**src/rtl/itype_control_unit_pkg.sv**
```systemverilog
// Shared definitions for the I-type issue/control engine.
//   - opcode values for the supported I-type instructions (match the ALU)
//   - FSM state encoding
//   - exception codes reported alongside retire
//   - helpers for opcode legality and immediate extension
package itype_control_unit_pkg;

    localparam logic [5:0] OP_BEQ   = 6'h04;
    localparam logic [5:0] OP_BNE   = 6'h05;
    localparam logic [5:0] OP_ADDI  = 6'h08;
    localparam logic [5:0] OP_ADDIU = 6'h09;
    localparam logic [5:0] OP_SLTI  = 6'h0A;
    localparam logic [5:0] OP_SLTIU = 6'h0B;
    localparam logic [5:0] OP_ANDI  = 6'h0C;
    localparam logic [5:0] OP_ORI   = 6'h0D;
    localparam logic [5:0] OP_LUI   = 6'h0F;
    localparam logic [5:0] OP_LW    = 6'h23;
    localparam logic [5:0] OP_SW    = 6'h2B;

    localparam logic [1:0] EXC_OK       = 2'd0;
    localparam logic [1:0] EXC_ILLEGAL  = 2'd1;
    localparam logic [1:0] EXC_OVERFLOW = 2'd2;
    localparam logic [1:0] EXC_BUS_TMO  = 2'd3;

    typedef enum logic [2:0] {
        ST_FETCH  = 3'd0,
        ST_DECODE = 3'd1,
        ST_EXEC   = 3'd2,
        ST_MEM    = 3'd3,
        ST_WB     = 3'd4
    } state_t;

    function automatic logic is_legal(input logic [5:0] op);
        logic legal;
        case (op)
            OP_ADDI, OP_ADDIU, OP_ANDI, OP_ORI, OP_LUI, OP_SLTI,
            OP_SLTIU, OP_BEQ, OP_BNE, OP_LW, OP_SW: legal = 1'b1;
            default:                                  legal = 1'b0;
        endcase
        return legal;
    endfunction

    // Logical immediates are zero-extended, LUI places the field in the
    // upper half, everything else (arith, compare, branch, load/store)
    // is sign-extended.
    function automatic logic [31:0] extend_imm(input logic [5:0] op,
                                               input logic [15:0] imm);
        logic [31:0] ext;
        case (op)
            OP_ANDI, OP_ORI: ext = {16'h0000, imm};
            OP_LUI:          ext = {imm, 16'h0000};
            default:         ext = {{16{imm[15]}}, imm};
        endcase
        return ext;
    endfunction

endpackage

```
**src/rtl/itype_regfile.sv**
```systemverilog
// 32 x 32-bit register file for the I-type control engine.
//   clk, reset        : clock, asynchronous active-high clear of all registers
//   rs_addr/rs_data   : asynchronous read port A
//   rt_addr/rt_data   : asynchronous read port B
//   we/wr_addr/wr_data: synchronous write port (writes to $0 are dropped)
module itype_regfile (
    input  logic        clk,
    input  logic        reset,
    input  logic [4:0]  rs_addr,
    output logic [31:0] rs_data,
    input  logic [4:0]  rt_addr,
    output logic [31:0] rt_data,
    input  logic        we,
    input  logic [4:0]  wr_addr,
    input  logic [31:0] wr_data
);

    logic [31:0] regs [32];

    always_ff @(posedge clk or posedge reset) begin
        if (reset) begin
            for (int i = 0; i < 32; i++) begin
                regs[i] <= '0;
            end
        end else if (we && (wr_addr != 5'd0)) begin
            regs[wr_addr] <= wr_data;
        end
    end

    // $0 is hard-wired to zero regardless of array contents.
    assign rs_data = (rs_addr == 5'd0) ? 32'h0 : regs[rs_addr];
    assign rt_data = (rt_addr == 5'd0) ? 32'h0 : regs[rt_addr];

endmodule

```
**src/rtl/itype_control_unit.sv**
```systemverilog
// Multi-cycle issue/control engine driving an external I-type ALU.
// One instruction in flight: FETCH -> DECODE -> EXEC -> {MEM} -> {WB} -> FETCH.
//   clk, reset           : clock, asynchronous active-high reset
//   instr_valid/instr/instr_ready : instruction handshake (ready only in FETCH)
//   pc                   : address of the instruction being / next fetched
//   alu_opcode/rs/rt/imm : registered operands presented to the ALU during EXEC
//   alu_result/zero/overflow : combinational ALU response, sampled end of EXEC
//   mem_req/we/addr/wdata, mem_rdata/mem_ack : data memory port for LW/SW
//   retire/exc_code      : one-cycle completion pulse with exception code
module itype_control_unit
    import itype_control_unit_pkg::*;
#(
    parameter logic [31:0] RESET_PC    = 32'h0000_0000,
    parameter int unsigned MEM_TIMEOUT = 16
) (
    input  logic        clk,
    input  logic        reset,
    input  logic        instr_valid,
    input  logic [31:0] instr,
    output logic        instr_ready,
    output logic [31:0] pc,
    output logic [5:0]  alu_opcode,
    output logic [31:0] alu_rs,
    output logic [31:0] alu_rt,
    output logic [31:0] alu_imm,
    input  logic [31:0] alu_result,
    input  logic        alu_zero,
    input  logic        alu_overflow,
    output logic        mem_req,
    output logic        mem_we,
    output logic [31:0] mem_addr,
    output logic [31:0] mem_wdata,
    input  logic [31:0] mem_rdata,
    input  logic        mem_ack,
    output logic        retire,
    output logic [1:0]  exc_code
);

    localparam int CNT_W = (MEM_TIMEOUT > 1) ? $clog2(MEM_TIMEOUT) : 1;
    localparam logic [CNT_W-1:0] CNT_LAST = CNT_W'(MEM_TIMEOUT - 1);

    state_t            state;
    state_t            state_next;
    logic [31:0]       ir;
    logic [31:0]       pc_next;
    logic              started;
    logic [31:0]       wb_data;
    logic [CNT_W-1:0]  wait_cnt;
    logic              rf_we;
    logic [31:0]       rd_rs;
    logic [31:0]       rd_rt;

    logic [5:0]  op;
    logic [4:0]  rs_idx;
    logic [4:0]  rt_idx;
    logic [15:0] imm16;
    logic [31:0] pc_plus4;
    logic [31:0] branch_target;
    logic        branch_taken;

    assign op       = ir[31:26];
    assign rs_idx   = ir[25:21];
    assign rt_idx   = ir[20:16];
    assign imm16    = ir[15:0];
    assign pc_plus4 = pc + 32'd4;

    // alu_imm already holds the sign-extended branch offset during EXEC.
    assign branch_target = pc_plus4 + {alu_imm[29:0], 2'b00};
    assign branch_taken  = (op == OP_BEQ) ? alu_zero : !alu_zero;

    itype_regfile u_regfile (
        .clk     (clk),
        .reset   (reset),
        .rs_addr (rs_idx),
        .rs_data (rd_rs),
        .rt_addr (rt_idx),
        .rt_data (rd_rt),
        .we      (rf_we),
        .wr_addr (rt_idx),
        .wr_data (wb_data)
    );

    always_ff @(posedge clk or posedge reset) begin
        if (reset) begin
            state <= ST_FETCH;
            pc    <= RESET_PC;
        end else begin
            state <= state_next;
            pc    <= pc_next;
        end
    end

    // Datapath registers: IR on handshake, ALU operands at end of DECODE so
    // they are stable for all of EXEC, result/address/store data at end of
    // EXEC, load data on ack. 'started' holds instr_ready low until the
    // first clock edge after reset.
    always_ff @(posedge clk or posedge reset) begin
        if (reset) begin
            started    <= 1'b0;
            ir         <= '0;
            alu_opcode <= '0;
            alu_rs     <= '0;
            alu_rt     <= '0;
            alu_imm    <= '0;
            mem_addr   <= '0;
            mem_wdata  <= '0;
            wb_data    <= '0;
            wait_cnt   <= '0;
        end else begin
            started <= 1'b1;
            if (instr_ready && instr_valid) begin
                ir <= instr;
            end
            if (state == ST_DECODE) begin
                alu_opcode <= op;
                alu_rs     <= rd_rs;
                alu_rt     <= rd_rt;
                alu_imm    <= extend_imm(op, imm16);
            end
            if (state == ST_EXEC) begin
                mem_addr  <= alu_result;
                mem_wdata <= alu_rt;
                wb_data   <= alu_result;
                wait_cnt  <= '0;
            end
            if (state == ST_MEM) begin
                wait_cnt <= wait_cnt + CNT_W'(1);
                if (mem_ack) begin
                    wb_data <= mem_rdata;
                end
            end
        end
    end

    // Next-state, PC update and control outputs. Early-terminating paths
    // (illegal opcode, branches, ADDI overflow, SW ack, bus timeout) retire
    // directly from their state and return to FETCH.
    always_comb begin
        state_next  = state;
        pc_next     = pc;
        instr_ready = 1'b0;
        mem_req     = 1'b0;
        mem_we      = 1'b0;
        rf_we       = 1'b0;
        retire      = 1'b0;
        exc_code    = EXC_OK;

        case (state)
            ST_FETCH: begin
                instr_ready = started;
                if (started && instr_valid) begin
                    state_next = ST_DECODE;
                end
            end

            ST_DECODE: begin
                if (!is_legal(op)) begin
                    retire     = 1'b1;
                    exc_code   = EXC_ILLEGAL;
                    pc_next    = pc_plus4;
                    state_next = ST_FETCH;
                end else begin
                    state_next = ST_EXEC;
                end
            end

            ST_EXEC: begin
                if ((op == OP_BEQ) || (op == OP_BNE)) begin
                    retire     = 1'b1;
                    pc_next    = branch_taken ? branch_target : pc_plus4;
                    state_next = ST_FETCH;
                end else if ((op == OP_ADDI) && alu_overflow) begin
                    retire     = 1'b1;
                    exc_code   = EXC_OVERFLOW;
                    pc_next    = pc_plus4;
                    state_next = ST_FETCH;
                end else if ((op == OP_LW) || (op == OP_SW)) begin
                    state_next = ST_MEM;
                end else begin
                    state_next = ST_WB;
                end
            end

            ST_MEM: begin
                mem_req = 1'b1;
                mem_we  = (op == OP_SW);
                if (mem_ack) begin
                    if (op == OP_SW) begin
                        retire     = 1'b1;
                        pc_next    = pc_plus4;
                        state_next = ST_FETCH;
                    end else begin
                        state_next = ST_WB;
                    end
                end else if (wait_cnt == CNT_LAST) begin
                    retire     = 1'b1;
                    exc_code   = EXC_BUS_TMO;
                    pc_next    = pc_plus4;
                    state_next = ST_FETCH;
                end
            end

            ST_WB: begin
                rf_we      = 1'b1;
                retire     = 1'b1;
                pc_next    = pc_plus4;
                state_next = ST_FETCH;
            end

            default: begin
                state_next = ST_FETCH;
            end
        endcase
    end

endmodule
```
**config.mk**
```make
export PLATFORM = ihp-sg13g2
export DESIGN_NAME = itype_control_unit
export DESIGN_NICKNAME = d
export VERILOG_FILES = /design/src/rtl/itype_control_unit_pkg.sv /design/src/rtl/itype_regfile.sv /design/src/rtl/itype_control_unit.sv
export SDC_FILE = /design/constraint.sdc
export NUM_CORES = 2
export LEC_CHECK = 0
export BUFFER_PORTS_ARGS = -buffer_cell sg13g2_buf_4
export CORE_ASPECT_RATIO = 1.75
export CORE_UTILIZATION = 55
export DETAILED_ROUTE_END_ITERATION = 12
export HOLD_SLACK_MARGIN = 0.03
export PLACE_DENSITY = 0.75
export SLEW_MARGIN = 20
export SYNTH_ARGS = -nofsm -noshare
export SYNTH_HDL_FRONTEND = slang
export SYNTH_SLANG_ARGS = --single-unit
export TNS_END_PERCENT = 5
```
**constraint.sdc**
```tcl
create_clock -name clk -period 33.1 [get_ports clk]
set_input_delay 3.31 -clock clk [delete_from_list [all_inputs] [get_ports clk]]
set_output_delay 3.31 -clock clk [all_outputs]
set_load 0.01 [all_outputs]
```
# Word level (Yosys, flattened, before mapping)
# Cells that the tools add are included.
dict set report classes {
  n_mux 54
  order_cmp 3
  add_sub_neg 3
  n_eq_ne 21
  bitwise 2
  reduce_logical 18
}
# operator n
set op_table {}
lappend op_table {{bitwise mux 1024 bit} 1}
lappend op_table {{2-to-1 mux 32 bit} 17}
lappend op_table {{binary-select mux 32 bit (select 5 bit)} 2}
lappend op_table {{demux 32 bit (select 5 bit)} 1}
lappend op_table {{one-hot mux 32 bit (4 select lines)} 1}
lappend op_table {{one-hot mux 32 bit (2 select lines)} 1}
lappend op_table {{equality test 6 x 4 -> 1 bit (second input constant)} 7}
lappend op_table {{adder 32 x 3 -> 32 bit (second input constant)} 1}
lappend op_table {{adder 32 bit} 1}
lappend op_table {{2-to-1 mux 3 bit} 7}
lappend op_table {{2-to-1 mux 1 bit} 14}
lappend op_table {{equality test 6 x 3 -> 1 bit (second input constant)} 2}
lappend op_table {{equality test 6 bit (second input constant)} 2}
lappend op_table {{>= comparator 6 bit (second input constant)} 2}
lappend op_table {{NOT 5 -> 6 bit} 2}
lappend op_table {{one-hot mux 3 bit (4 select lines)} 1}
lappend op_table {{OR reduction 11 bit} 1}
lappend op_table {{zero test 5 bit} 2}
lappend op_table {{2-to-1 mux 2 bit} 5}
lappend op_table {{2-to-1 mux 4 bit} 2}
lappend op_table {{equality test 3 x 2 -> 1 bit (second input constant)} 2}
lappend op_table {{less-than comparator 6 x 1 -> 1 bit (second input constant)} 1}
lappend op_table {{!= test 3 x 2 -> 1 bit (second input constant)} 2}
lappend op_table {{one-hot mux 2 bit (3 select lines)} 1}
lappend op_table {{other kinds (17)} 23}
dict set report totals {
  regBits 1294
  out_inout_bits 204
  wordCells 145
  input_bits 102
}

# Longest topological paths before layout
dict set report depth {
  depth_word 6
  depth_mapped 28
  mapped_depth_nobuf 18
}

# Modules after synthesis
# From an unflattened synthesis, not the netlist that was laid out.
dict set report unflattened {
  hier_cells 5073
  hier_area_um2 127826.4
}
# module seq_area_each_um2 instances area_each_um2 cells_each
set by_module_without_submodules {}
lappend by_module_without_submodules {itype_regfile 48596.9 1 102169.1 3635}
lappend by_module_without_submodules {itype_control_unit 13129.0 1 25657.4 1438}

# Worst setup path after synthesis
# OpenSTA, ideal clock, no wires.
dict set report synth_timing {
  kind {input to output}
  start {in mem_ack}
  end {out retire}
  path_buffers 3
  required_time_ns 29.790
  arrival_time_ns 3.981
  path_stages 7
  setup_slack_ns 25.809
  cell_sequence {and2_1 > buf_1 > nand2_1 > nand4_1 > nor2_1 > buf_1 > buf_1}
}
dict set report synth_via {
  elab_chain_cells 2
}
# element line
set synth_rtl {}
lappend synth_rtl {{from (decl)} itype_control_unit.sv:34} ;# input logic mem_ack,
lappend synth_rtl {{2-to-1 mux 1 bit} itype_control_unit.sv:187} ;# if (mem_ack) begin
lappend synth_rtl {{one-hot mux 1 bit (4 select lines)} itype_control_unit.sv:148} ;# case (state)
lappend synth_rtl {{to (decl)} itype_control_unit.sv:35} ;# output logic retire,
# No other way between the ends.

# Worst setup path after layout
# Ends and elaborated chain as after synthesis.

==> results.txt <==
Std-Cell Rows -> 163
peak per-stage delay on the critical path -> 0.31 ns
Final ANT Viol Nets -> 0
syn_area_per_cell -> 24.5 um2
CP Class -> in2out
DRT Metal2 WL -> 152,000 um
Final Util -> 62.2%
Critical Path AT -> 4.46 ns
# IOs -> 306
max-fanout violation count -> 1
# Taps -> 0
DP HPWL -> 216,000 um
Worst Tran Pin Value -> 1.33 ns
mapped cell area -> 0.120 mm2
Clock Path Buffers -> 4
H-tree levels -> 5
share of cells above drive strength 1 -> 9.30%
Ys Warns -> 1
WL Metal3 -> 117,000 um
routed via count -> 46.3k
hold_buf cts -> 0
worst skew pair latency -> 0.44 ns
placed inst area -> 0.125 mm2
CP Cell Sequence -> buf_4, and2_1, nand2_1, nand4_1, nor2_1, buf_4
Finish-stage setup viols -> 0
First-pass DRT Iterations -> 5
WP buf/inv -> 2
Fin Hold WS -> 0.280 ns
CP max-delay cell -> nor2_1
Resize count post-CTS -> 0
CTS Buf Count -> 207
count of final hold-check violations -> 0
Cells after Synth -> 4,901
vias in the first global route -> 45.3k
largest net degree at the start of global routing -> 17
Die Ht -> 653 um
clock root buffer -> buf_16
Post-CTS Setup Bufs -> 0
Core Region -> 0.217 mm2
leak pwr -> 6190 nW
Clock transition at path regs -> 0.02 ns
final net count -> 5,716
initial antenna violation count -> 3
routed wire length -> 288,000 um
register area share after synthesis -> 51.5%
die area -> 0.253 mm2
RePlAce Congestion -> 0.509
slew margin rel. -> 46.8%
hold crit path type -> reg2reg
1st-iter DRT viols -> 3,821
Unique masters post-synth -> 36
Area Overhead vs Synth -> 12.6%
DR WL Metal4 -> 18,500 um
Top FF cell, synth -> dfrbpq_1
Die Wd -> 388 um
Initial Util -> 55.2%
period utilization -> 23.5%
clock sink count -> 1,260
Pins Over Slew Limit -> 0
Finished Cell Area -> 0.135 mm2
Period minus WS final -> 7.77 ns
unrepaired setup endpoints after global routing -> no
Avg Vias per Cell -> 8.24
failing checks -> fanout limit
global-route wire length before repair -> 407,000 um
crit path max fanout -> 7
power per cell area -> 38.5 mW/mm2
Top delay family on crit path -> simple AND/OR/NAND/NOR gates
peak supply drop -> 937 uV
most used cell, CP -> buf_4
diodes inserted -> 0
CTS tree -> done
Setup Skew -> 0.0275 ns
Fmax achieved -> 129 MHz
DRC -> 0
WP data required -> 29.79 ns
IO buf count -> 303
status -> complete, but fails checks
maxcap violations -> 0
Worst setup SP type -> input pin
crit path capture type -> output pin
Total GRT Usage -> 14.2%
Overflow after GRT -> 0
Yosys reg bits -> 1,260
setup tns final -> 0 ns
WL/cell -> 51.2 um
cells in the mapped netlist, drive strengths merged, types with 14 or more instances:
master  number  area, um2
nand2      229       1660
mux4       508      19400
mux2      1191      21600
or2         15        136
nand4       20        218
buf        624       4800
nand2b      23        209
nor3        33        321
nor2       103        751
inv        112        610
nand3       38        345
dfrbpq    1260      61700
a22oi      235       2550
and2        21        191
xnor2       58        842
a21oi      111       1010
a21o        14        178
and3        15        191
nor2b       26        236
and4        39        566
o21ai      154       1400
a221oi      26        377
cell type report:
cell class | instances | area, um2
Multi-Input combinational cell | 2903 | 52800
Clock inverter | 1 | 10.9
Tie cell | 3 | 21.8
Inverter | 112 | 610
Sequential cell | 1260 | 61700
Clock buffer | 209 | 9480
Fill cell | 9589 | 82100
Timing Repair Buffer | 1127 | 10400
stage by stage:
step	worst slack, ns	cells	power (mW)
detailed placement	25.40	5405	3.80
CTS	25.40	5615	5.18
global route	25.31	5615	5.33
floorplan	8.50	4902	3.59
finish	25.33	5615	5.20
global placement	25.38	5405	3.78
logic make-up (layout without fill, tap and decap cells):
kind of cell	count (synthesis)	count (layout)	synth area share (%)
multiplexers	1699	1699	34.2
AO/OA/AOI/OAI	540	540	4.60
XOR/XNOR	68	68	0.823
other	2	3	0.0121
flip-flops	1260	1260	51.5
buffers and inverters	736	1449	4.51
AND/OR/NAND/NOR	596	596	4.41
worst register-to-register path: stages (launching register included):
cell and delay (ns):
dfrbpq_1 0.25, nand4_1 0.42, nor4_2 0.51, nand4_1 0.65, nor4_1 0.79, and2_1 0.26, or2_1 0.10, a21oi_1 0.08
or3_1 0.18, o21ai_1 0.20, nand3_1 0.19, a221oi_1 0.38, nor4_2 0.13, nor3_2 0.16, xor2_1 0.13, a21oi_1 0.08
o21ai_1 0.15, xnor2_1 0.12
flip-flops by register name, summed over array words and instances (netlist names):
signal,cells
alu_rt,32
mem_addr,32
started,1
wait_cnt,4
alu_imm,32
state,3
alu_rs,32
pc,30
u_regfile.regs,992
ir,32
alu_opcode,6
wb_data,32
mem_wdata,32
per-layer routing:
metal	share of wire (%)	track usage, %	up-vias
Metal5	0.042	0	-
Metal4	6.4	1.16	15
Metal3	41	20.7	2069
Metal2	53	36.6	22900
Metal1	-	-	21300
report_power, final:
part           internal [mW]  total (mW)  switching (mW)
Sequential              2.36        2.51           0.149
Clock                  0.919        1.39           0.469
Combinational          0.726        1.29           0.567
Total                   4.01        5.20            1.19
final timing paths:
path / startpoint / end / slack (ns) / cells past startpoint
min in group asynchronous: reset / mem_addr[11] / 3.20 / 2
min reg2reg: wb_data[12] / wb_data[12] / 0.28 / 2
max: mem_ack / retire / 25.33 / 6
min: wb_data[12] / wb_data[12] / 0.28 / 2
max reg2reg: pc[6] / pc[30] / 28.19 / 17
max in group asynchronous: reset / mem_addr[0] / 27.73 / 10
cell usage in the layout, fill, tap and decap left out, types with 30 or more instances in the layout:
| cell type | count |
|---|---|
| buf_16 | 209 |
| dfrbpq_1 | 1260 |
| o21ai_1 | 154 |
| nand3_1 | 38 |
| xnor2_1 | 58 |
| buf_4 | 303 |
| inv_1 | 112 |
| a21oi_1 | 110 |
| mux4_1 | 508 |
| nor2_1 | 102 |
| mux2_1 | 1191 |
| nor3_1 | 30 |
| buf_1 | 824 |
| a22oi_1 | 235 |
| and4_1 | 39 |
| nand2_1 | 229 |
Note: power is estimated with default switching activity, not from simulation.
